File: src/rtl/image_uart_loader_if.sv
// Bundle of the serial input and the framebuffer write-port side of the UART image loader.
// master = the loader itself, slave = whatever drives rx and consumes the RAM writes.
interface image_uart_loader_if #(
  parameter int ADDR_BITS = 16
);
  logic                 rx;
  logic                 wr_en;
  logic [ADDR_BITS-1:0] wr_addr;
  logic [7:0]           wr_data;
  logic                 busy;
  logic                 frame_done;
  logic                 crc_err;
  logic                 frame_err;

  modport master (
    input  rx,
    output wr_en, wr_addr, wr_data, busy, frame_done, crc_err, frame_err
  );

  modport slave (
    output rx,
    input  wr_en, wr_addr, wr_data, busy, frame_done, crc_err, frame_err
  );
endinterface

File: src/rtl/image_uart_loader.sv
// UART (8N1) receiver feeding a frame loader that writes SYNC-prefixed, XOR-checked
// images into the 8-bit pixel RAM scanned out by the VGA block.
module image_uart_loader #(
  parameter int         CLK_HZ    = 100_000_000,
  parameter int         BAUD      = 115_200,
  parameter int         ADDR_BITS = 16,
  parameter logic [7:0] SYNC_BYTE = 8'hA5
) (
  input logic          clk,
  input logic          clr,
  image_uart_loader_if.master bus
);
  localparam int CLKS_PER_BIT = CLK_HZ / BAUD;
  localparam int HALF_BIT     = (CLKS_PER_BIT / 2 > 0) ? CLKS_PER_BIT / 2 : 1;
  localparam int CNT_W        = $clog2(CLKS_PER_BIT + 1);

  typedef enum logic [1:0] {R_IDLE, R_START, R_DATA, R_STOP} rx_state_t;
  typedef enum logic [1:0] {L_SYNC, L_LOAD, L_CHECK} ld_state_t;

  // Two-flop synchronizer; idles high so reset cannot fake a start bit.
  logic r_rx_m, r_rx_s;

  always_ff @(posedge clk) begin
    if (clr) begin
      r_rx_m <= 1'b1;
      r_rx_s <= 1'b1;
    end else begin
      r_rx_m <= bus.rx;
      r_rx_s <= r_rx_m;
    end
  end

  rx_state_t        r_rstate, w_rstate_nxt;
  logic [CNT_W-1:0] r_cnt, w_cnt_nxt;
  logic [2:0]       r_bit, w_bit_nxt;
  logic [7:0]       r_shift, w_shift_nxt;
  logic             r_byte_vld, w_byte_vld_nxt;
  logic             r_frame_err, w_frame_err_nxt;
  logic             w_half_hit, w_bit_hit;

  assign w_half_hit = (r_cnt == CNT_W'(HALF_BIT - 1));
  assign w_bit_hit  = (r_cnt == CNT_W'(CLKS_PER_BIT - 1));

  always_ff @(posedge clk) begin
    if (clr) begin
      r_rstate    <= R_IDLE;
      r_cnt       <= '0;
      r_bit       <= '0;
      r_byte_vld  <= 1'b0;
      r_frame_err <= 1'b0;
    end else begin
      r_rstate    <= w_rstate_nxt;
      r_cnt       <= w_cnt_nxt;
      r_bit       <= w_bit_nxt;
      r_byte_vld  <= w_byte_vld_nxt;
      r_frame_err <= w_frame_err_nxt;
    end
    r_shift <= w_shift_nxt;
  end

  always_comb begin
    w_rstate_nxt    = r_rstate;
    w_cnt_nxt       = r_cnt;
    w_bit_nxt       = r_bit;
    w_shift_nxt     = r_shift;
    w_byte_vld_nxt  = 1'b0;
    w_frame_err_nxt = 1'b0;
    case (r_rstate)
      R_IDLE: begin
        if (!r_rx_s) begin
          w_rstate_nxt = R_START;
          w_cnt_nxt    = '0;
          w_bit_nxt    = '0;
        end
      end
      R_START: begin
        // Mid-start-bit recheck rejects short low glitches on the line.
        if (w_half_hit) begin
          w_cnt_nxt    = '0;
          w_rstate_nxt = r_rx_s ? R_IDLE : R_DATA;
        end else begin
          w_cnt_nxt = r_cnt + CNT_W'(1);
        end
      end
      R_DATA: begin
        if (w_bit_hit) begin
          w_cnt_nxt   = '0;
          w_shift_nxt = {r_rx_s, r_shift[7:1]};
          w_bit_nxt   = r_bit + 3'd1;
          if (r_bit == 3'd7) w_rstate_nxt = R_STOP;
        end else begin
          w_cnt_nxt = r_cnt + CNT_W'(1);
        end
      end
      R_STOP: begin
        // Back to idle at mid-stop so a following start edge is caught on time.
        if (w_bit_hit) begin
          w_cnt_nxt       = '0;
          w_rstate_nxt    = R_IDLE;
          w_byte_vld_nxt  = r_rx_s;
          w_frame_err_nxt = ~r_rx_s;
        end else begin
          w_cnt_nxt = r_cnt + CNT_W'(1);
        end
      end
      default: w_rstate_nxt = R_IDLE;
    endcase
  end

  ld_state_t            r_lstate, w_lstate_nxt;
  logic [ADDR_BITS-1:0] r_idx, w_idx_nxt;
  logic [ADDR_BITS-1:0] r_wr_addr, w_wr_addr_nxt;
  logic [7:0]           r_wr_data, w_wr_data_nxt;
  logic [7:0]           r_csum, w_csum_nxt;
  logic                 r_wr_en, w_wr_en_nxt;
  logic                 r_busy, w_busy_nxt;
  logic                 r_done, w_done_nxt;
  logic                 r_crc, w_crc_nxt;

  always_ff @(posedge clk) begin
    if (clr) begin
      r_lstate  <= L_SYNC;
      r_idx     <= '0;
      r_wr_addr <= '0;
      r_wr_data <= '0;
      r_csum    <= '0;
      r_wr_en   <= 1'b0;
      r_busy    <= 1'b0;
      r_done    <= 1'b0;
      r_crc     <= 1'b0;
    end else begin
      r_lstate  <= w_lstate_nxt;
      r_idx     <= w_idx_nxt;
      r_wr_addr <= w_wr_addr_nxt;
      r_wr_data <= w_wr_data_nxt;
      r_csum    <= w_csum_nxt;
      r_wr_en   <= w_wr_en_nxt;
      r_busy    <= w_busy_nxt;
      r_done    <= w_done_nxt;
      r_crc     <= w_crc_nxt;
    end
  end

  always_comb begin
    w_lstate_nxt  = r_lstate;
    w_idx_nxt     = r_idx;
    w_wr_addr_nxt = r_wr_addr;
    w_wr_data_nxt = r_wr_data;
    w_csum_nxt    = r_csum;
    w_wr_en_nxt   = 1'b0;
    w_busy_nxt    = r_busy;
    w_done_nxt    = 1'b0;
    w_crc_nxt     = 1'b0;
    case (r_lstate)
      L_SYNC: begin
        if (r_byte_vld && r_shift == SYNC_BYTE) begin
          w_lstate_nxt  = L_LOAD;
          w_busy_nxt    = 1'b1;
          w_wr_addr_nxt = '0;
          w_idx_nxt     = '0;
          w_csum_nxt    = '0;
        end
      end
      L_LOAD: begin
        if (r_frame_err) begin
          w_lstate_nxt = L_SYNC;
          w_busy_nxt   = 1'b0;
        end else if (r_byte_vld) begin
          w_wr_en_nxt   = 1'b1;
          w_wr_data_nxt = r_shift;
          w_wr_addr_nxt = r_idx;
          w_csum_nxt    = r_csum ^ r_shift;
          w_idx_nxt     = r_idx + ADDR_BITS'(1);
          if (r_idx == '1) w_lstate_nxt = L_CHECK;
        end
      end
      L_CHECK: begin
        if (r_frame_err) begin
          w_lstate_nxt = L_SYNC;
          w_busy_nxt   = 1'b0;
        end else if (r_byte_vld) begin
          w_lstate_nxt = L_SYNC;
          w_busy_nxt   = 1'b0;
          w_done_nxt   = (r_shift == r_csum);
          w_crc_nxt    = (r_shift != r_csum);
        end
      end
      default: w_lstate_nxt = L_SYNC;
    endcase
  end

  // Status pulses are masked while clr is held so none can appear during reset.
  assign bus.wr_en      = r_wr_en;
  assign bus.wr_addr    = r_wr_addr;
  assign bus.wr_data    = r_wr_data;
  assign bus.busy       = r_busy;
  assign bus.frame_done = r_done & ~clr;
  assign bus.crc_err    = r_crc & ~clr;
  assign bus.frame_err  = r_frame_err & ~clr;

endmodule
File: src/flat_wrapper.sv
// flat-port wrapper written by rule: the top's interface ports become plain ports
module image_uart_loader_flat 
#(
  parameter int         CLK_HZ    = 100_000_000,
  parameter int         BAUD      = 115_200,
  parameter int         ADDR_BITS = 16,
  parameter logic [7:0] SYNC_BYTE = 8'hA5
)
  (clk, clr, bus_rx, bus_wr_en, bus_wr_addr, bus_wr_data, bus_busy, bus_frame_done, bus_crc_err, bus_frame_err);
  image_uart_loader_if #(.ADDR_BITS(ADDR_BITS)) bus_i ();
  input logic clk;
  input logic clr;
  input wire logic [$bits(bus_i.rx)-1:0] bus_rx;
  output wire logic [$bits(bus_i.wr_en)-1:0] bus_wr_en;
  output wire logic [$bits(bus_i.wr_addr)-1:0] bus_wr_addr;
  output wire logic [$bits(bus_i.wr_data)-1:0] bus_wr_data;
  output wire logic [$bits(bus_i.busy)-1:0] bus_busy;
  output wire logic [$bits(bus_i.frame_done)-1:0] bus_frame_done;
  output wire logic [$bits(bus_i.crc_err)-1:0] bus_crc_err;
  output wire logic [$bits(bus_i.frame_err)-1:0] bus_frame_err;
  assign bus_i.rx = bus_rx;
  assign bus_wr_en = bus_i.wr_en;
  assign bus_wr_addr = bus_i.wr_addr;
  assign bus_wr_data = bus_i.wr_data;
  assign bus_busy = bus_i.busy;
  assign bus_frame_done = bus_i.frame_done;
  assign bus_crc_err = bus_i.crc_err;
  assign bus_frame_err = bus_i.frame_err;
  image_uart_loader #(.CLK_HZ(CLK_HZ), .BAUD(BAUD), .ADDR_BITS(ADDR_BITS), .SYNC_BYTE(SYNC_BYTE)) u_core (.clk(clk), .clr(clr), .bus(bus_i));
endmodule
File: config.mk
export PLATFORM = asap7
export DESIGN_NAME = image_uart_loader_flat
export DESIGN_NICKNAME = d
export VERILOG_FILES = /design/src/rtl/image_uart_loader_if.sv /design/src/rtl/image_uart_loader.sv /design/src/flat_wrapper.sv
export SDC_FILE = /design/constraint.sdc
export NUM_CORES = 1
export LEC_CHECK = 0
export BUFFER_PORTS_ARGS = -buffer_cell BUFx2_ASAP7_75t_R
export CORE_UTILIZATION = 30
export CORNER = BC
export CTS_CLUSTER_DIAMETER = 30
export DETAILED_ROUTE_END_ITERATION = 7
export HOLD_SLACK_MARGIN = 10.0
export PLACE_DENSITY = 0.59
export SLEW_MARGIN = 30
export SYNTH_ARGS = -nofsm -noshare
export SYNTH_HDL_FRONTEND = slang
export SYNTH_SLANG_ARGS = --single-unit
File: constraint.sdc
# times in ps, capacitances in fF
create_clock -name clk -period 240 [get_ports clk]
set_clock_uncertainty 10 [all_clocks]
set_input_delay 36 -clock clk [delete_from_list [all_inputs] [get_ports clk]]
set_output_delay 36 -clock clk [all_outputs]
set_load 10 [all_outputs]
File: asap7_excerpts/config.mk
# Excerpt of asap7/config.mk
# The design's config.mk overrides what is set with ?=.
export DONT_USE_CELLS          = *x1p*_ASAP7* *xp*_ASAP7*
export DONT_USE_CELLS          += SDF* ICG*
export IO_PLACER_H             ?= M4
export IO_PLACER_V             ?= M5
export PLACE_DENSITY ?= 0.60
export MIN_ROUTING_LAYER       ?= M2
export MIN_CLK_ROUTING_LAYER   ?= M4
export MAX_ROUTING_LAYER       ?= M7
File: asap7_excerpts/tech.lef
# Excerpt of asap7/lef/asap7_tech_1x_201209.lef
LAYER M2
  TYPE ROUTING ;
  DIRECTION HORIZONTAL ;
  WIDTH 0.018 ;
  PITCH 0.045 0.036 ;
END M2
LAYER M3
  TYPE ROUTING ;
  DIRECTION VERTICAL ;
  PITCH 0.036 ;
  WIDTH 0.018 ;
END M3
LAYER M4
  TYPE ROUTING ;
  DIRECTION HORIZONTAL ;
  PITCH 0.048 ;
  WIDTH 0.024 ;
END M4
LAYER M5
  TYPE ROUTING ;
  DIRECTION VERTICAL ;
  PITCH 0.048 ;
  WIDTH 0.024 ;
END M5
LAYER M6
  TYPE ROUTING ;
  DIRECTION HORIZONTAL ;
  PITCH 0.064 ;
  WIDTH 0.032 ;
END M6
LAYER M7
  TYPE ROUTING ;
  DIRECTION VERTICAL ;
  PITCH 0.064 ;
  WIDTH 0.032 ;
  TYPE ROUTING ;
  DIRECTION VERTICAL ;
END M7
# Excerpt of asap7/lef/asap7sc7p5t_28_R_1x_220121a.lef
SITE asap7sc7p5t
  CLASS CORE ;
  SIZE 0.054 BY 0.270 ;
END asap7sc7p5t
File: asap7_excerpts/setRC.tcl
# Excerpt of asap7/setRC.tcl
# Resistance in kohm and capacitance in fF, per um of wire. Final timing uses extracted values instead.
set_layer_rc -layer M2 -resistance 4.62311E-02 -capacitance 1.84542E-01
set_layer_rc -layer M3 -resistance 3.63251E-02 -capacitance 1.53955E-01
set_layer_rc -layer M4 -resistance 2.03083E-02 -capacitance 1.89434E-01
set_layer_rc -layer M5 -resistance 1.93005E-02 -capacitance 1.71593E-01
set_layer_rc -layer M6 -resistance 1.18619E-02 -capacitance 1.76146E-01
set_layer_rc -layer M7 -resistance 1.25311E-02 -capacitance 1.47030E-01
set_wire_rc -signal -resistance 3.23151E-02 -capacitance 1.73323E-01
set_wire_rc -clock -resistance 5.13971E-02 -capacitance 1.44549E-01
File: asap7_excerpts/cells.lib
/* Excerpt of the cell library that the flow read, with its values unchanged. Cells: for some kinds
   of gate, the type with the most instances after synthesis (run 1). It also covers part of the
   worst setup path after synthesis (run 1). Delay tables are given for some arcs of that path.
   Units and nominal conditions, the same in each file, are given once. Everything else is left out.
   */
/* asap7/lib/NLDM/asap7sc7p5t_INVBUF_RVT_FF_nldm_220122.lib.gz */
library (asap7sc7p5t_INVBUF_RVT_FF_nldm_211120) {
  delay_model : table_lookup;
  capacitive_load_unit (1,ff);
  leakage_power_unit : "1pW";
  time_unit : "1ps";
  voltage_unit : "1V";
  nom_temperature : 0;
  nom_voltage : 0.77;
  operating_conditions (PVT_0P77V_0C) {
    process : 1;
    temperature : 0;
    voltage : 0.77;
  }
  lu_table_template (delay_template_7x7_x1) {
    variable_1 : input_net_transition;
    variable_2 : total_output_net_capacitance;
  }
  cell (BUFx6f_ASAP7_75t_R) {
    area : 0.1458;
    pin (Y) {
      direction : output;
      function : "A";
      max_capacitance : 184.32;
      timing () {
        related_pin : "A";
        timing_sense : positive_unate;
        timing_type : combinational;
        cell_fall (delay_template_7x7_x1) {
          index_1 ("5, 10, 20, 40, 80, 160, 320");
          index_2 ("2.88, 5.76, 11.52, 23.04, 46.08, 92.16, 184.32");
          values ( \
            "11.6621, 13.293, 16.0337, 20.8956, 30.1405, 48.369, 84.7359", \
            "13.3651, 14.9841, 17.745, 22.5971, 31.841, 50.0699, 86.4332", \
            "16.4406, 18.0847, 20.795, 25.6444, 34.9128, 53.1437, 89.5148", \
            "20.8547, 22.59, 25.426, 30.38, 39.6808, 57.9089, 94.2168", \
            "27.0463, 28.9333, 31.9833, 37.1106, 46.4456, 64.7215, 101.006", \
            "35.7222, 37.8226, 41.1084, 46.4533, 55.8543, 74.0139, 110.301", \
            "48.2373, 50.5824, 54.2681, 60.1279, 69.7688, 87.9994, 124.265" \
          );
        }
      }
    }
    pin (A) {
      direction : input;
      capacitance : 1.33316;
    }
  }
  cell (INVx1_ASAP7_75t_R) {
    area : 0.04374;
    leakage_power () {
      value : 32.6162;
    }
    pin (Y) {
      direction : output;
      function : "!A";
      max_capacitance : 46.08;
    }
    pin (A) {
      direction : input;
      capacitance : 0.683716;
    }
  }
}
/* asap7/lib/NLDM/asap7sc7p5t_OA_RVT_FF_nldm_211120.lib.gz */
library (asap7sc7p5t_OA_RVT_FF_nldm_211120) {
  cell (OA21x2_ASAP7_75t_R) {
    area : 0.10206;
    leakage_power () {
      value : 118.393;
    }
    pin (Y) {
      direction : output;
      function : "(A1 * B) + (A2 * B)";
      max_capacitance : 92.16;
    }
    pin (A1) {
      direction : input;
      capacitance : 0.618357;
    }
    pin (A2) {
      direction : input;
      capacitance : 0.64849;
    }
    pin (B) {
      direction : input;
      capacitance : 0.636321;
    }
  }
}
/* asap7/lib/NLDM/asap7sc7p5t_SIMPLE_RVT_FF_nldm_211120.lib.gz */
library (asap7sc7p5t_SIMPLE_RVT_FF_nldm_250407) {
  lu_table_template (delay_template_7x7) {
    variable_1 : input_net_transition;
    variable_2 : total_output_net_capacitance;
  }
  cell (NAND2x1_ASAP7_75t_R) {
    area : 0.08748;
    cell_leakage_power : 73.0228;
    leakage_power () {
      value : 73.0228;
    }
    pin (Y) {
      direction : output;
      function : "(!A) + (!B)";
      max_capacitance : 46.08;
    }
    pin (A) {
      direction : input;
      capacitance : 1.07898;
    }
    pin (B) {
      direction : input;
      capacitance : 1.08055;
    }
  }
  cell (NOR2x1_ASAP7_75t_R) {
    area : 0.08748;
    cell_leakage_power : 45.8729;
    leakage_power () {
      value : 45.8729;
    }
    pin (Y) {
      direction : output;
      function : "(!A * !B)";
      max_capacitance : 46.08;
    }
    pin (A) {
      direction : input;
      capacitance : 1.08944;
    }
    pin (B) {
      direction : input;
      capacitance : 1.10419;
    }
  }
  cell (OR4x1_ASAP7_75t_R) {
    area : 0.10206;
    pin (Y) {
      direction : output;
      function : "(A) + (B) + (C) + (D)";
      max_capacitance : 46.08;
      timing () {
        related_pin : "A";
        timing_sense : positive_unate;
        timing_type : combinational;
        cell_fall (delay_template_7x7) {
          index_1 ("5, 10, 20, 40, 80, 160, 320");
          index_2 ("0.72, 1.44, 2.88, 5.76, 11.52, 23.04, 46.08");
          values ( \
            "21.6998, 24.5747, 29.284, 37.2037, 51.3206, 78.2612, 131.569", \
            "22.7491, 25.6279, 30.3266, 38.2458, 52.3677, 79.3021, 132.608", \
            "25.4538, 28.3186, 33.0125, 40.9382, 55.0602, 81.9959, 135.314", \
            "30.3312, 33.297, 38.0753, 46.0905, 60.2347, 87.1943, 140.498", \
            "37.6556, 40.5978, 45.3613, 53.4889, 67.9403, 95.1434, 148.431", \
            "48.9856, 52.0806, 56.9736, 65.1252, 79.5009, 106.748, 160.398", \
            "67.2928, 70.6477, 75.931, 84.2752, 98.6505, 125.812, 179.486" \
          );
        }
      }
    }
    pin (A) {
      direction : input;
      capacitance : 0.65693;
    }
    pin (B) {
      direction : input;
      capacitance : 0.613645;
    }
    pin (C) {
      direction : input;
      capacitance : 0.612334;
    }
    pin (D) {
      direction : input;
      capacitance : 0.630443;
    }
  }
}
/* asap7/lib/NLDM/asap7sc7p5t_SEQ_RVT_FF_nldm_220123.lib */
library (asap7sc7p5t_SEQ_RVT_FF_nldm_220123) {
  lu_table_template (delay_template_7x7) {
    variable_1 : input_net_transition;
    variable_2 : total_output_net_capacitance;
  }
  cell (DFFHQNx1_ASAP7_75t_R) {
    area : 0.2916;
    leakage_power () {
      value : 150.698;
    }
    pin (QN) {
      direction : output;
      function : "IQN";
      max_capacitance : 46.08;
      timing () {
        related_pin : "CLK";
        timing_sense : non_unate;
        timing_type : rising_edge;
        cell_fall (delay_template_7x7) {
          index_1 ("5, 10, 20, 40, 80, 160, 320");
          index_2 ("0.72, 1.44, 2.88, 5.76, 11.52, 23.04, 46.08");
          values ( \
            "32.221, 35.789, 41.5655, 50.4255, 65.2031, 92.4605, 145.878", \
            "33.746, 37.3171, 43.095, 51.954, 66.7169, 93.9906, 147.409", \
            "36.461, 40.0331, 45.8049, 54.6668, 69.46, 96.7046, 150.123", \
            "40.3932, 43.9543, 49.7248, 58.5865, 73.3693, 100.627, 154.045", \
            "45.564, 49.1282, 54.8955, 63.7651, 78.5317, 105.809, 159.231", \
            "52.3004, 55.8437, 61.6145, 70.4879, 85.2735, 112.537, 165.966", \
            "60.604, 64.1543, 69.9242, 78.7897, 93.5819, 120.861, 174.31" \
          );
        }
      }
    }
    pin (CLK) {
      direction : input;
      capacitance : 0.52201;
    }
    pin (D) {
      direction : input;
      capacitance : 0.62135;
    }
    ff (IQN,IQNN) {
      clocked_on : "CLK";
      next_state : "!D";
    }
  }
}
== Word level (Yosys, flattened, before mapping) ==
Cells that the tools add are included.

* Add/sub/neg operators: 3
* Reductions and logical operators: 17
* Mux-type cells: 38
* Bitwise logic cells: 12
* Equal/unequal tests: 24

{| class="wikitable"
|+ Operators with widths
! operator !! number
|-
| $mux W16 || 5
|-
| $pmux W16 S2 || 2
|-
| $mux W10 || 3
|-
| $pmux W10 S3 || 1
|-
| $mux W2 || 12
|-
| $mux W8 || 3
|-
| $add A16 B1 Y16 const B || 1
|-
| $eq A16 B16 Y1 const B || 1
|-
| $pmux W8 S2 || 1
|-
| $ne A2 B1 Y1 const B || 7
|-
| $reduce_and A4 Y1 || 3
|-
| $add A10 B1 Y10 const B || 1
|-
| $eq A10 B10 Y1 const B || 1
|-
| $eq A10 B9 Y1 const B || 1
|-
| $ne A3 B1 Y1 const B || 3
|-
| $eq A8 B8 Y1 || 1
|-
| $eq A8 B8 Y1 const B || 1
|-
| $ne A8 B8 Y1 || 1
|-
| $not A1 Y1 || 8
|-
| $pmux W2 S4 || 1
|-
| $xor A8 B8 Y8 || 1
|-
| $eq A2 B2 Y1 const B || 3
|-
| $mux W3 || 2
|-
| $pmux W2 S3 || 1
|-
| 18 further kinds || 30
|}

* Output and inout bits: 29
* Bits in registers: 81

== Logic depth before layout (Yosys ltp) ==
Gate-level depths: netlist (run 1).

* Word-level depth: 5
* Depth in mapped cells: 8
* Gate-level depth less buffers: 5

== Worst setup path before layout (run 1) ==
No wires, ideal clock.

* Path type: register to register
* Start point: register u_core.r_cnt[5]
* End point: register u_core.r_shift[7]
* Required time: 214.9 ps
* Stages on the path, launching flop included: 7
* Library setup time: 15.1 ps
* Data arrival time: 191.4 ps
* Buffers on the path: 1
* Setup slack: 23.5 ps
* Cells stage by stage: DFFHQNx1 > OR4x1 > OR5x1 > OR3x1 > BUFx6f > NAND2x1 > OA21x2

* Cells in the longest elaborated chain, start to end: 2

{| class="wikitable"
|+ RTL lines
! item !! line !! source
|-
| start, declared || image_uart_loader.sv:34 || <nowiki>logic [CNT_W-1:0] r_cnt, w_cnt_nxt;</nowiki>
|-
| start signal, assigned || image_uart_loader.sv:53 || <nowiki>r_cnt <= w_cnt_nxt;</nowiki>
|-
| $eq A10 B10 Y1 || image_uart_loader.sv:42 || <nowiki>assign w_bit_hit = (r_cnt == CNT_W'(CLKS_PER_BIT - 1));</nowiki>
|-
| $reduce_and A2 Y1 (no line) || n/a ||
|-
| end signal, assigned || image_uart_loader.sv:58 || <nowiki>r_shift <= w_shift_nxt;</nowiki>
|-
| end, declared || image_uart_loader.sv:36 || <nowiki>logic [7:0] r_shift, w_shift_nxt;</nowiki>
|}

Every way passes these cells.
A chain may end at the register's enable or synchronous reset.

== Worst setup path in the final report (run 1) ==
* Start point: register u_core.r_idx[3]
* End point: register u_core.r_lstate[1]

* Cells in the longest elaborated chain, start to end: 3

{| class="wikitable"
|+ RTL lines
! item !! line !! source
|-
| start, declared || image_uart_loader.sv:111 || <nowiki>logic [ADDR_BITS-1:0] r_idx, w_idx_nxt;</nowiki>
|-
| start signal, assigned || image_uart_loader.sv:133 || <nowiki>r_idx <= w_idx_nxt;</nowiki>
|-
| $eq A16 B16 Y1 || image_uart_loader.sv:174 || <nowiki>if (r_idx == '1) w_lstate_nxt = L_CHECK;</nowiki>
|-
| $ne A3 B1 Y1 (no line) || n/a ||
|-
| $reduce_and A4 Y1 (no line) || n/a ||
|-
| end signal, assigned || image_uart_loader.sv:132 || <nowiki>r_lstate <= w_lstate_nxt;</nowiki>
|-
| end, declared || image_uart_loader.sv:110 || <nowiki>ld_state_t r_lstate, w_lstate_nxt;</nowiki>
|}

Every way passes these cells.

== Use of the excerpt's cells after synthesis (run 1) ==
{| class="wikitable"
|+ Instances and area
! library cell !! number !! total area (µm²)
|-
| DFFHQNx1 || 81 || 23.620
|-
| INVx1 || 50 || 2.187
|-
| OA21x2 || 26 || 2.654
|-
| NAND2x1 || 26 || 2.274
|-
| NOR2x1 || 24 || 2.100
|-
| OR4x1 || 22 || 2.245
|-
| BUFx6f || 1 || 0.146
|-
| types not in the excerpt (26) || 199 || 20.951
|-
| all cells || 429 || 56.177
|}

== Worst setup path after synthesis (run 1), arc by arc ==
No wires, ideal clock.

* Path type: register to register
* Clock arrival at the launching flip-flop: 0.0 ps

{| class="wikitable"
|+ Arc by arc
! library cell !! arc !! transitions !! input transition (ps) !! load capacitance (fF) !! cell delay (ps) !! output arrival (ps)
|-
| DFFHQNx1 || CLK->QN || rise->fall || 0.0 || 4.26 || 44.3 || 44.3
|-
| OR4x1 || A->Y || fall->fall || 31.2 || 0.56 || 27.5 || 71.8
|-
| OR5x1 || E->Y || fall->fall || 9.4 || 3.93 || 43.7 || 115.5
|-
| OR3x1 || A->Y || fall->fall || 27.7 || 3.52 || 32.3 || 147.9
|-
| BUFx6f || A->Y || fall->fall || 22.2 || 7.46 || 19.4 || 167.2
|-
| NAND2x1 || B->Y || fall->rise || 10.2 || 0.64 || 7.6 || 174.8
|-
| OA21x2 || B->Y || rise->rise || 14.9 || 0.62 || 16.6 || 191.4
|}

* Data arrival time: 191.4 ps
* Required time: 214.9 ps
* Setup slack: 23.5 ps

==> results of run 1 <==
worst min-delay path: stages:
cell	delay, ps
BUFx2	10
BUFx2	15
BUFx2	16
AOI21x1	6
sequential cells by signal (all words and copies together) (netlist names), 2 cells and up:
register and flops:
u_core.r_lstate 2, u_core.bus.wr_data 8, u_core.r_cnt 10, u_core.r_rstate 2, u_core.bus.wr_addr 16, u_core.r_idx 16
u_core.r_shift 8, u_core.r_bit 3, u_core.r_csum 8
kinds of logic (layout without fill, tap and decap cells):
family | Yosys count | after routing | synth area share, %
AO/OA/AOI/OAI | 104 | 104 | 20.6
XOR/XNOR | 14 | 14 | 4.00
buffers and inverters | 77 | 127 | 7.76
flip-flops | 81 | 81 | 42.0
AND/OR/NAND/NOR | 153 | 153 | 25.6
Yosys cell counts:
cell      number  share of area (%)
BUFx2         19                2.5
AND4x2         1               0.21
XOR2x2         3               0.86
OR3x1         20                3.1
AND4x1         9                1.6
AOI21x1       14                2.9
DFFHQNx1      81                 42
AND3x1        15                2.3
BUFx6f         1               0.26
AND2x2        20                3.1
INVx1         50                3.9
AO211x2        1               0.42
OR2x2          7                1.1
AO221x1        1               0.26
AND5x2         1               0.52
NOR3x1         2               0.57
NOR2x1        24                3.7
OR4x2          1               0.21
NAND2x1       26                4.0
AOI211x1       3               0.93
OR5x1          2               0.42
XNOR2x2       11                3.1
OAI22x1        1               0.26
AO21x1        22                3.4
OAI21x1       14                2.9
AOI221x1       1               0.36
OA211x2       20                4.2
OA21x2        26                4.7
BUFx3          6               0.93
BUFx4f         1               0.21
AO22x1         1               0.23
AND5x1         3               0.62
OR4x1         22                4.0
power by group through the flow:
| stage | clock (W) | combinational, W | sequential [W] |
|---|---|---|---|
| 2_1_floorplan | 0 | 0.0000345 | 0.000532 |
| 3_3_place_gp | 0 | 0.0000363 | 0.000534 |
| 3_5_place_dp | 0 | 0.0000365 | 0.000534 |
| 4_1_cts | 0.000390 | 0.0000381 | 0.000514 |
| 5_1_grt | 0.000406 | 0.0000396 | 0.000514 |
| 6_report | 0.000386 | 0.0000378 | 0.000514 |
routing by layer:
metal  GRT usage (%)  wire length (microns)  vias up
M1                 -                      -     1558
M2              12.0                    443     2064
M3              9.88                    473      126
M4              2.00                     68       27
M5              1.47                     24        0
M6                 0                      0        0
M7                 0                      0        -
repair_timing:
action,CTS,global route
setup endpoints to repair,0,0
hold buffers,4,0
endpoints found under the hold margin,5,0
how the worst max path moves through the flow:
stage | start | end | slack, ps | depth (start not counted)
6_report | u_core.r_idx[3] | u_core.r_lstate[1] | 20 | 5
5_1_grt | u_core.r_cnt[6] | u_core.r_shift[2] | 13 | 5
4_1_cts | u_core.r_cnt[1] | u_core.r_bit[2] | 21 | 5
3_5_place_dp | u_core.r_cnt[6] | u_core.r_bit[2] | 17 | 5
3_3_place_gp | u_core.r_cnt[6] | u_core.r_bit[2] | 19 | 5
2_1_floorplan | u_core.r_cnt[5] | u_core.r_shift[7] | 24 | 6
area by class of cell:
cell class | count | area share, %
clock buffer | 12 | 2.60
clock inverter | 4 | 0.593
inverter | 50 | 3.42
multi-input combinational | 271 | 44.1
sequential | 81 | 36.9
tap | 100 | 4.56
timing repair buffer | 61 | 7.82
per-stage QoR:
step	utilization [%]	hold WS, ps	total power (W)	instance area [sq um]
3_5_place_dp	33.5	21.1	0.000571	61.6
3_3_place_gp	33.5	20.9	0.000571	61.6
5_1_grt	34.8	10.4	0.000959	64.0
6_report	34.8	11.5	0.000937	64.0
4_1_cts	34.8	11.0	0.000942	64.0
2_1_floorplan	-	20.4	0.000567	56.2
==> qor.txt, run 1 <==
synthesized area - 56.2 sq um
root buf cell - BUFx4
CTS tree - built
critical path's slowest cell - DFFHQNx1
Critical Path Source Type - flip-flop
core area - 184 sq um
Pins Over Slew Limit - 0
number of global-route vias before repair - 3520
CP top delay family - simple AND/OR/NAND/NOR gates
setup TNS - 0 ps
Clk network pwr share - 41.2%
Total Nets Final - 477
HP Start - clr
placed insts - 559
fill cell count - 855
RSZ-0062 raised after global routing - false
Boundary Pins - 32
Reg2Reg Depth - 5
Critical Setup Path Class - reg -> reg
Crit path largest cell delay - 47 ps
Seq/Total Area, Yosys - 42.0%
Worst EP required - 267 ps
Rows - 50
crit-path cells - OR5x1 -> OR4x2 -> OR4x1 -> AO21x1 -> AOI221x1
die footprint - 246 sq um
HPWL Detailed - 730 microns
area of the multi-input gates - 28.2 sq um
Reg2Reg Setup Slack - 20 ps
mean area per synthesized cell - 0.131 sq um
Final period util - 91.7%
first drt pass iteration count - 2
1st-iter DRT viols - 77
Leak Pwr - 41.6 nW
worst hold stages - 4
Buffers on Ports - 31
relative slew slack - 77.8%
drc violations - 0
antenna-violating nets left - 0
FF/Latch Area - 23.6 sq um
outcome - completed
Sink Count - 81
vias - 3775
Fin. Hold Viols - 0
minimum clock period - 220 ps
Clock Latency Late Sink - 49 ps
PD cells - 14700 nW/um^2
Area Overhead vs Synth - 13.9%
htree depth - 3
DP Worst Slack - 16.6 ps
Buf/Inv on CP - 0
Initial Utilization - 30.6%
CP arrival - 247 ps
DR WL/cell - 1.74 microns
Logic pwr share - 4.0%
Pint - 0.000716 W
most frequent cells in the layout - DFFHQNx1 (81), INVx1 (50), BUFx2 (36)
switch share - 23.6%
Slew @ Worst Pin - 71.0 ps
syn_nets - 432
Post-Route WL - 1010 microns
Yosys warning count - 1
gpl congestion - 0.510
post-route insts no fill - 579
first-pass GRT wire length - 1670 microns
reg2reg start - u_core.r_idx[3]
Critical Path End Type - flip-flop
clock slew at reported path FFs - 21 ps
ant diodes - 0
Die Ht - 15.7 microns
share of layout cells above drive strength 1 - 35.1%
# setup viols final - 0
Tot GR Track Use - 5.19%
R2R Path End - u_core.r_lstate[1]
clock buffer depth - 2
grt total ovfl - 0
largest net degree at the start of global routing - 24
max-cap violations - 0
Switch Pwr - 0.000222 W
Horiz. Die Dim - 15.7 microns
post-CTS resize count - 0
Yosys cell types - 33
fin worst setup slack - 19.9 ps
Syn Inst Count - 429
CTS Buf Count - 9
VDD IR max - 3460 uV
Hold Crit Class - in -> reg
Synth Register Bits - 81
most common cell after layout, fill and taps aside - DFFHQNx1
WHS Endpoint - u_core.r_csum[6]
crit-path max FO - 6
drt via density - 6.52
sequential share of power - 54.8%
Setup Buffers After CTS - 0
fmax - 4.54 GHz
(Power assumes the default switching activity.)
==> run 2, diff against run 1 <==
==> constraint.sdc (replaced) <==
# times in ps, capacitances in fF
create_clock -name clk -period 240 [get_ports clk]
set_clock_uncertainty 10 [all_clocks]
set_input_delay 48 -clock clk [delete_from_list [all_inputs] [get_ports clk]]
set_output_delay 48 -clock clk [all_outputs]
set_load 10 [all_outputs]
==> qor.txt, run 2 (synthesis results as in run 1) <==
reg2reg start - u_core.r_cnt[6]
ant diodes - 0
die footprint - 246 sq um
Hold Crit Class - in -> reg
M4 Wirelength - 69 microns
routed wl M3 - 489 microns
drc violations - 0
Critical Setup Path Class - reg -> reg
Sink Count - 81
clock slew at reported path FFs - 20 ps
clock buffer depth - 2
Critical Path End Type - flip-flop
vias - 3727
first-pass GRT wire length - 1660 microns
most frequent cells in the layout - DFFHQNx1 (81), INVx1 (50), BUFx2 (33)
gpl congestion - 0.521
Clock Latency Late Sink - 49 ps
Initial Utilization - 30.6%
Final period util - 92.6%
Leak Pwr - 42.2 nW
HPWL Detailed - 744 microns
Pins Over Slew Limit - 0
Total Nets Final - 475
Buffers on Ports - 31
Boundary Pins - 32
DR WL/cell - 1.76 microns
crit-path max FO - 13
most common cell after layout, fill and taps aside - DFFHQNx1
Worst EP required - 270 ps
PD cells - 15500 nW/um^2
Horiz. Die Dim - 15.7 microns
largest net degree at the start of global routing - 26
drt via density - 6.46
Slew @ Worst Pin - 73.6 ps
Area Overhead vs Synth - 14.8%
VDD IR max - 4710 uV
max-cap violations - 0
Tot GR Track Use - 5.18%
Critical Path Source Type - flip-flop
antenna-violating nets left - 0
M2 wire length - 432 microns
Fin. Hold Viols - 0
minimum clock period - 222 ps
placed instance area - 61.7 sq um
CTS tree - built
htree depth - 3
fmax - 4.50 GHz
share of layout cells above drive strength 1 - 34.8%
CTS Buf Count - 9
fill cell count - 860
Post-Route WL - 1010 microns
first drt pass iteration count - 3
RSZ-0062 raised after global routing - false
Post-Layout Inst Area - 64.5 sq um
Die Ht - 15.7 microns
crit path from - u_core.r_cnt[6]
1st-iter DRT viols - 94
core area - 184 sq um
Rows - 50
# setup viols final - 0
CP arrival - 252 ps
outcome - completed
HP Start - bus_rx
root buf cell - BUFx4
setup TNS - 0 ps
grt total ovfl - 0
number of global-route vias before repair - 3617
relative slew slack - 77.0%
## run 2: cell count changes in the layout (fill, tap and decap cells not counted), sizes merged
cell / change
BUF: -2
CKINVDC: +1
INV: -1
## run 2: worst max-delay path, stage by stage, from the launching register on
cell      delay [ps]
DFFHQNx1          49
OR4x1             29
OR5x1             36
OR3x1             47
AO221x1           34
NOR2x1             8
## run 2: worst paths after layout
path                          end  slack (ps)  depth (start not counted)
hold / removal      u_core.r_rx_m          14                          3
setup reg to reg  u_core.r_bit[2]          18                          5
hold reg to reg     u_core.r_rx_s          21                          1
setup / recovery  u_core.r_bit[2]          18                          5
## run 2: report_power, final
part / total, W / switching, W / leakage [nW] / internal, W
combinational: 0.0000369 / 0.0000218 / 27.1 / 0.0000150
sequential: 0.000514 / 0.00000440 / 13.0 / 0.000509
clock: 0.000447 / 0.000204 / 2.17 / 0.000242
## run 2: repair_timing
item                                   4_1_cts  5_1_grt
endpoints found under the hold margin        3        0
resized for setup                            0        0
setup buffers                                0        0
hold buffers                                 2        0
## run 2: layout make-up
class / instances / area, sq um / area share [%]
Tap cell: 100 / 2.92 / 4.52
Timing Repair Buffer: 59 / 4.91 / 7.62
Sequential cell: 81 / 23.6 / 36.6
Clock inverter: 4 / 0.627 / 0.972
Inverter: 50 / 2.19 / 3.39
Multi-Input combinational cell: 271 / 28.2 / 43.7
Clock buffer: 12 / 2.03 / 3.14
## run 2: metrics by stage
stage | utilization, % | setup slack (ps) | hold WS [ps] | instances | power (W)
6_report | 35.1 | 17.7 | 14.1 | 577 | 0.000997
3_5_place_dp | 33.6 | 15.9 | 20.9 | 559 | 0.000571
3_3_place_gp | 33.6 | 19.7 | 20.7 | 559 | 0.000570
4_1_cts | 35.1 | 17.0 | 12.5 | 577 | 0.00100
5_1_grt | 35.1 | 10.9 | 11.4 | 577 | 0.00102
2_1_floorplan | - | 23.5 | 20.4 | 429 | 0.000567
## run 2: routing by layer
layer / vias to the layer above / track usage, % / part of all wire (%)
M7: - / 0 / 0
M6: 0 / 0 / 0
M5: 0 / 1.52 / 2.2
M4: 29 / 1.94 / 6.8
M3: 136 / 10.1 / 48
M2: 2008 / 11.7 / 43
M1: 1554 / - / -
==> run 3, diff against run 2 <==
--- a/config.mk
+++ b/config.mk
@@ -6,12 +6,12 @@
 export NUM_CORES = 1
 export LEC_CHECK = 0
 export BUFFER_PORTS_ARGS = -buffer_cell BUFx2_ASAP7_75t_R
-export CORE_UTILIZATION = 30
+export CORE_UTILIZATION = 25
 export CORNER = BC
 export CTS_CLUSTER_DIAMETER = 30
 export DETAILED_ROUTE_END_ITERATION = 7
 export HOLD_SLACK_MARGIN = 10.0
-export PLACE_DENSITY = 0.59
+export PLACE_DENSITY = 0.53
 export SLEW_MARGIN = 30
 export SYNTH_ARGS = -nofsm -noshare
 export SYNTH_HDL_FRONTEND = slang
==> qor.txt, run 3 (synthesis results as in run 1) <==
outcome - completed
antenna-violating nets left - 0
post-CTS resize count - 0
Post-Route WL - 1040 microns
core area - 222 sq um
setup TNS - 0 ps
Hold Crit Class - in -> reg
Area Overhead vs Synth - 15.0%
minimum clock period - 224 ps
Clock Latency Late Sink - 49 ps
drt via density - 6.28
number of global-route vias before repair - 3571
share of layout cells above drive strength 1 - 34.9%
most frequent cells in the layout - DFFHQNx1 (81), INVx1 (50), BUFx2 (32)
Buffers on Ports - 31
gr busiest metal - M2
M2 Use GR - 10.5%
Critical Setup Path Class - reg -> reg
Horiz. Die Dim - 17.0 microns
root buf cell - BUFx4
Initial Utilization - 25.3%
clock slew at reported path FFs - 22 ps
Reg2Reg Depth - 5
vias - 3694
# setup viols final - 0
Die Ht - 17.0 microns
Slew @ Worst Pin - 70.8 ps
worst hold stages - 3
Pins Over Slew Limit - 0
Reg2Reg Setup Slack - 16 ps
clock buffer depth - 2
gpl congestion - 0.524
Fin. Hold Viols - 0
Sink Count - 81
Final period util - 93.2%
PD cells - 15300 nW/um^2
CTS tree - built
die footprint - 289 sq um
FF/Latch Area - 23.6 sq um
1st-iter DRT viols - 55
grt total ovfl - 0
Total Nets Final - 476
CTS Buf Count - 9
M3 usage in global routing - 8.63%
most common cell after layout, fill and taps aside - DFFHQNx1
crit-path max FO - 6
Tot GR Track Use - 4.55%
first-pass GRT wire length - 1680 microns
CP arrival - 249 ps
Leak Pwr - 42.0 nW
Critical Path End Type - flip-flop
largest net degree at the start of global routing - 29
Worst EP required - 265 ps
first drt pass iteration count - 4
RSZ-0062 raised after global routing - false
HPWL Detailed - 765 microns
Critical Path Source Type - flip-flop
fmax - 4.47 GHz
Boundary Pins - 32
max-cap violations - 0
final total power - 0.000985 W
Rows - 55
drc violations - 0
M4 Use GR - 1.79%
DR WL/cell - 1.77 microns
fill cell count - 982
VDD IR max - 5230 uV
ant diodes - 0
area of the multi-input gates - 28.2 sq um
relative slew slack - 77.9%
htree depth - 3
[run 3: cell types whose count changed in the layout (fill, tap and decap cells not counted), sizes merged]
| cell | before | now |
|---|---|---|
| BUF | 71 | 72 |
[run 3: area by class of cell]
class	count	share of cell area (%)
clock buffer	12	2.96
clock inverter	4	0.993
inverter	50	3.39
multi-input combinational	271	43.6
sequential	81	36.6
tap	110	4.97
timing repair buffer	60	7.49
[run 3: routing by layer]
layer	vias up	routed length [microns]
M7	-	0
M6	0	0
M5	0	23
M4	27	63
M3	115	495
M2	1996	458
M1	1556	-
[run 3: power by group]
part,total [W],internal [W],switching (W)
clock network,0.000434,0.000225,0.000209
logic,0.0000398,0.0000159,0.0000239
registers,0.000512,0.000509,0.00000274
total,0.000985,0.000750,0.000235
[run 3: worst paths after layout]
check,start,end
min,bus_rx,u_core.r_rx_m
max reg2reg,u_core.r_idx[3],u_core.r_lstate[1]
min reg2reg,u_core.r_rx_m,u_core.r_rx_s
max,u_core.r_idx[3],u_core.r_lstate[1]
[run 3: critical path, stage by stage (launching register included)]
cell      delay [ps]
DFFHQNx1          47
OR5x1             47
OR4x2             43
OR4x1             31
AO21x1            18
AOI221x1          10
[run 3: stage by stage]
step | utilization [%] | hold WS (ps) | instance area (sq um) | std cells | setup slack (ps)
detailed placement | 27.9 | 20.8 | 62.0 | 571 | 15.2
floorplan | - | 20.4 | 56.2 | 429 | 23.5
finish | 29.1 | 14.0 | 64.6 | 588 | 16.4
global placement | 27.9 | 20.7 | 62.0 | 571 | 19.4
global route | 29.1 | 10.7 | 64.6 | 588 | 13.5
CTS | 29.1 | 12.1 | 64.6 | 588 | 18.1
[run 3: repair_timing]
item                       in CTS  in global routing
setup endpoints to repair       0                  0
setup buffers                   0                  0
hold buffers                    1                  0
hold endpoints to repair        1                  0
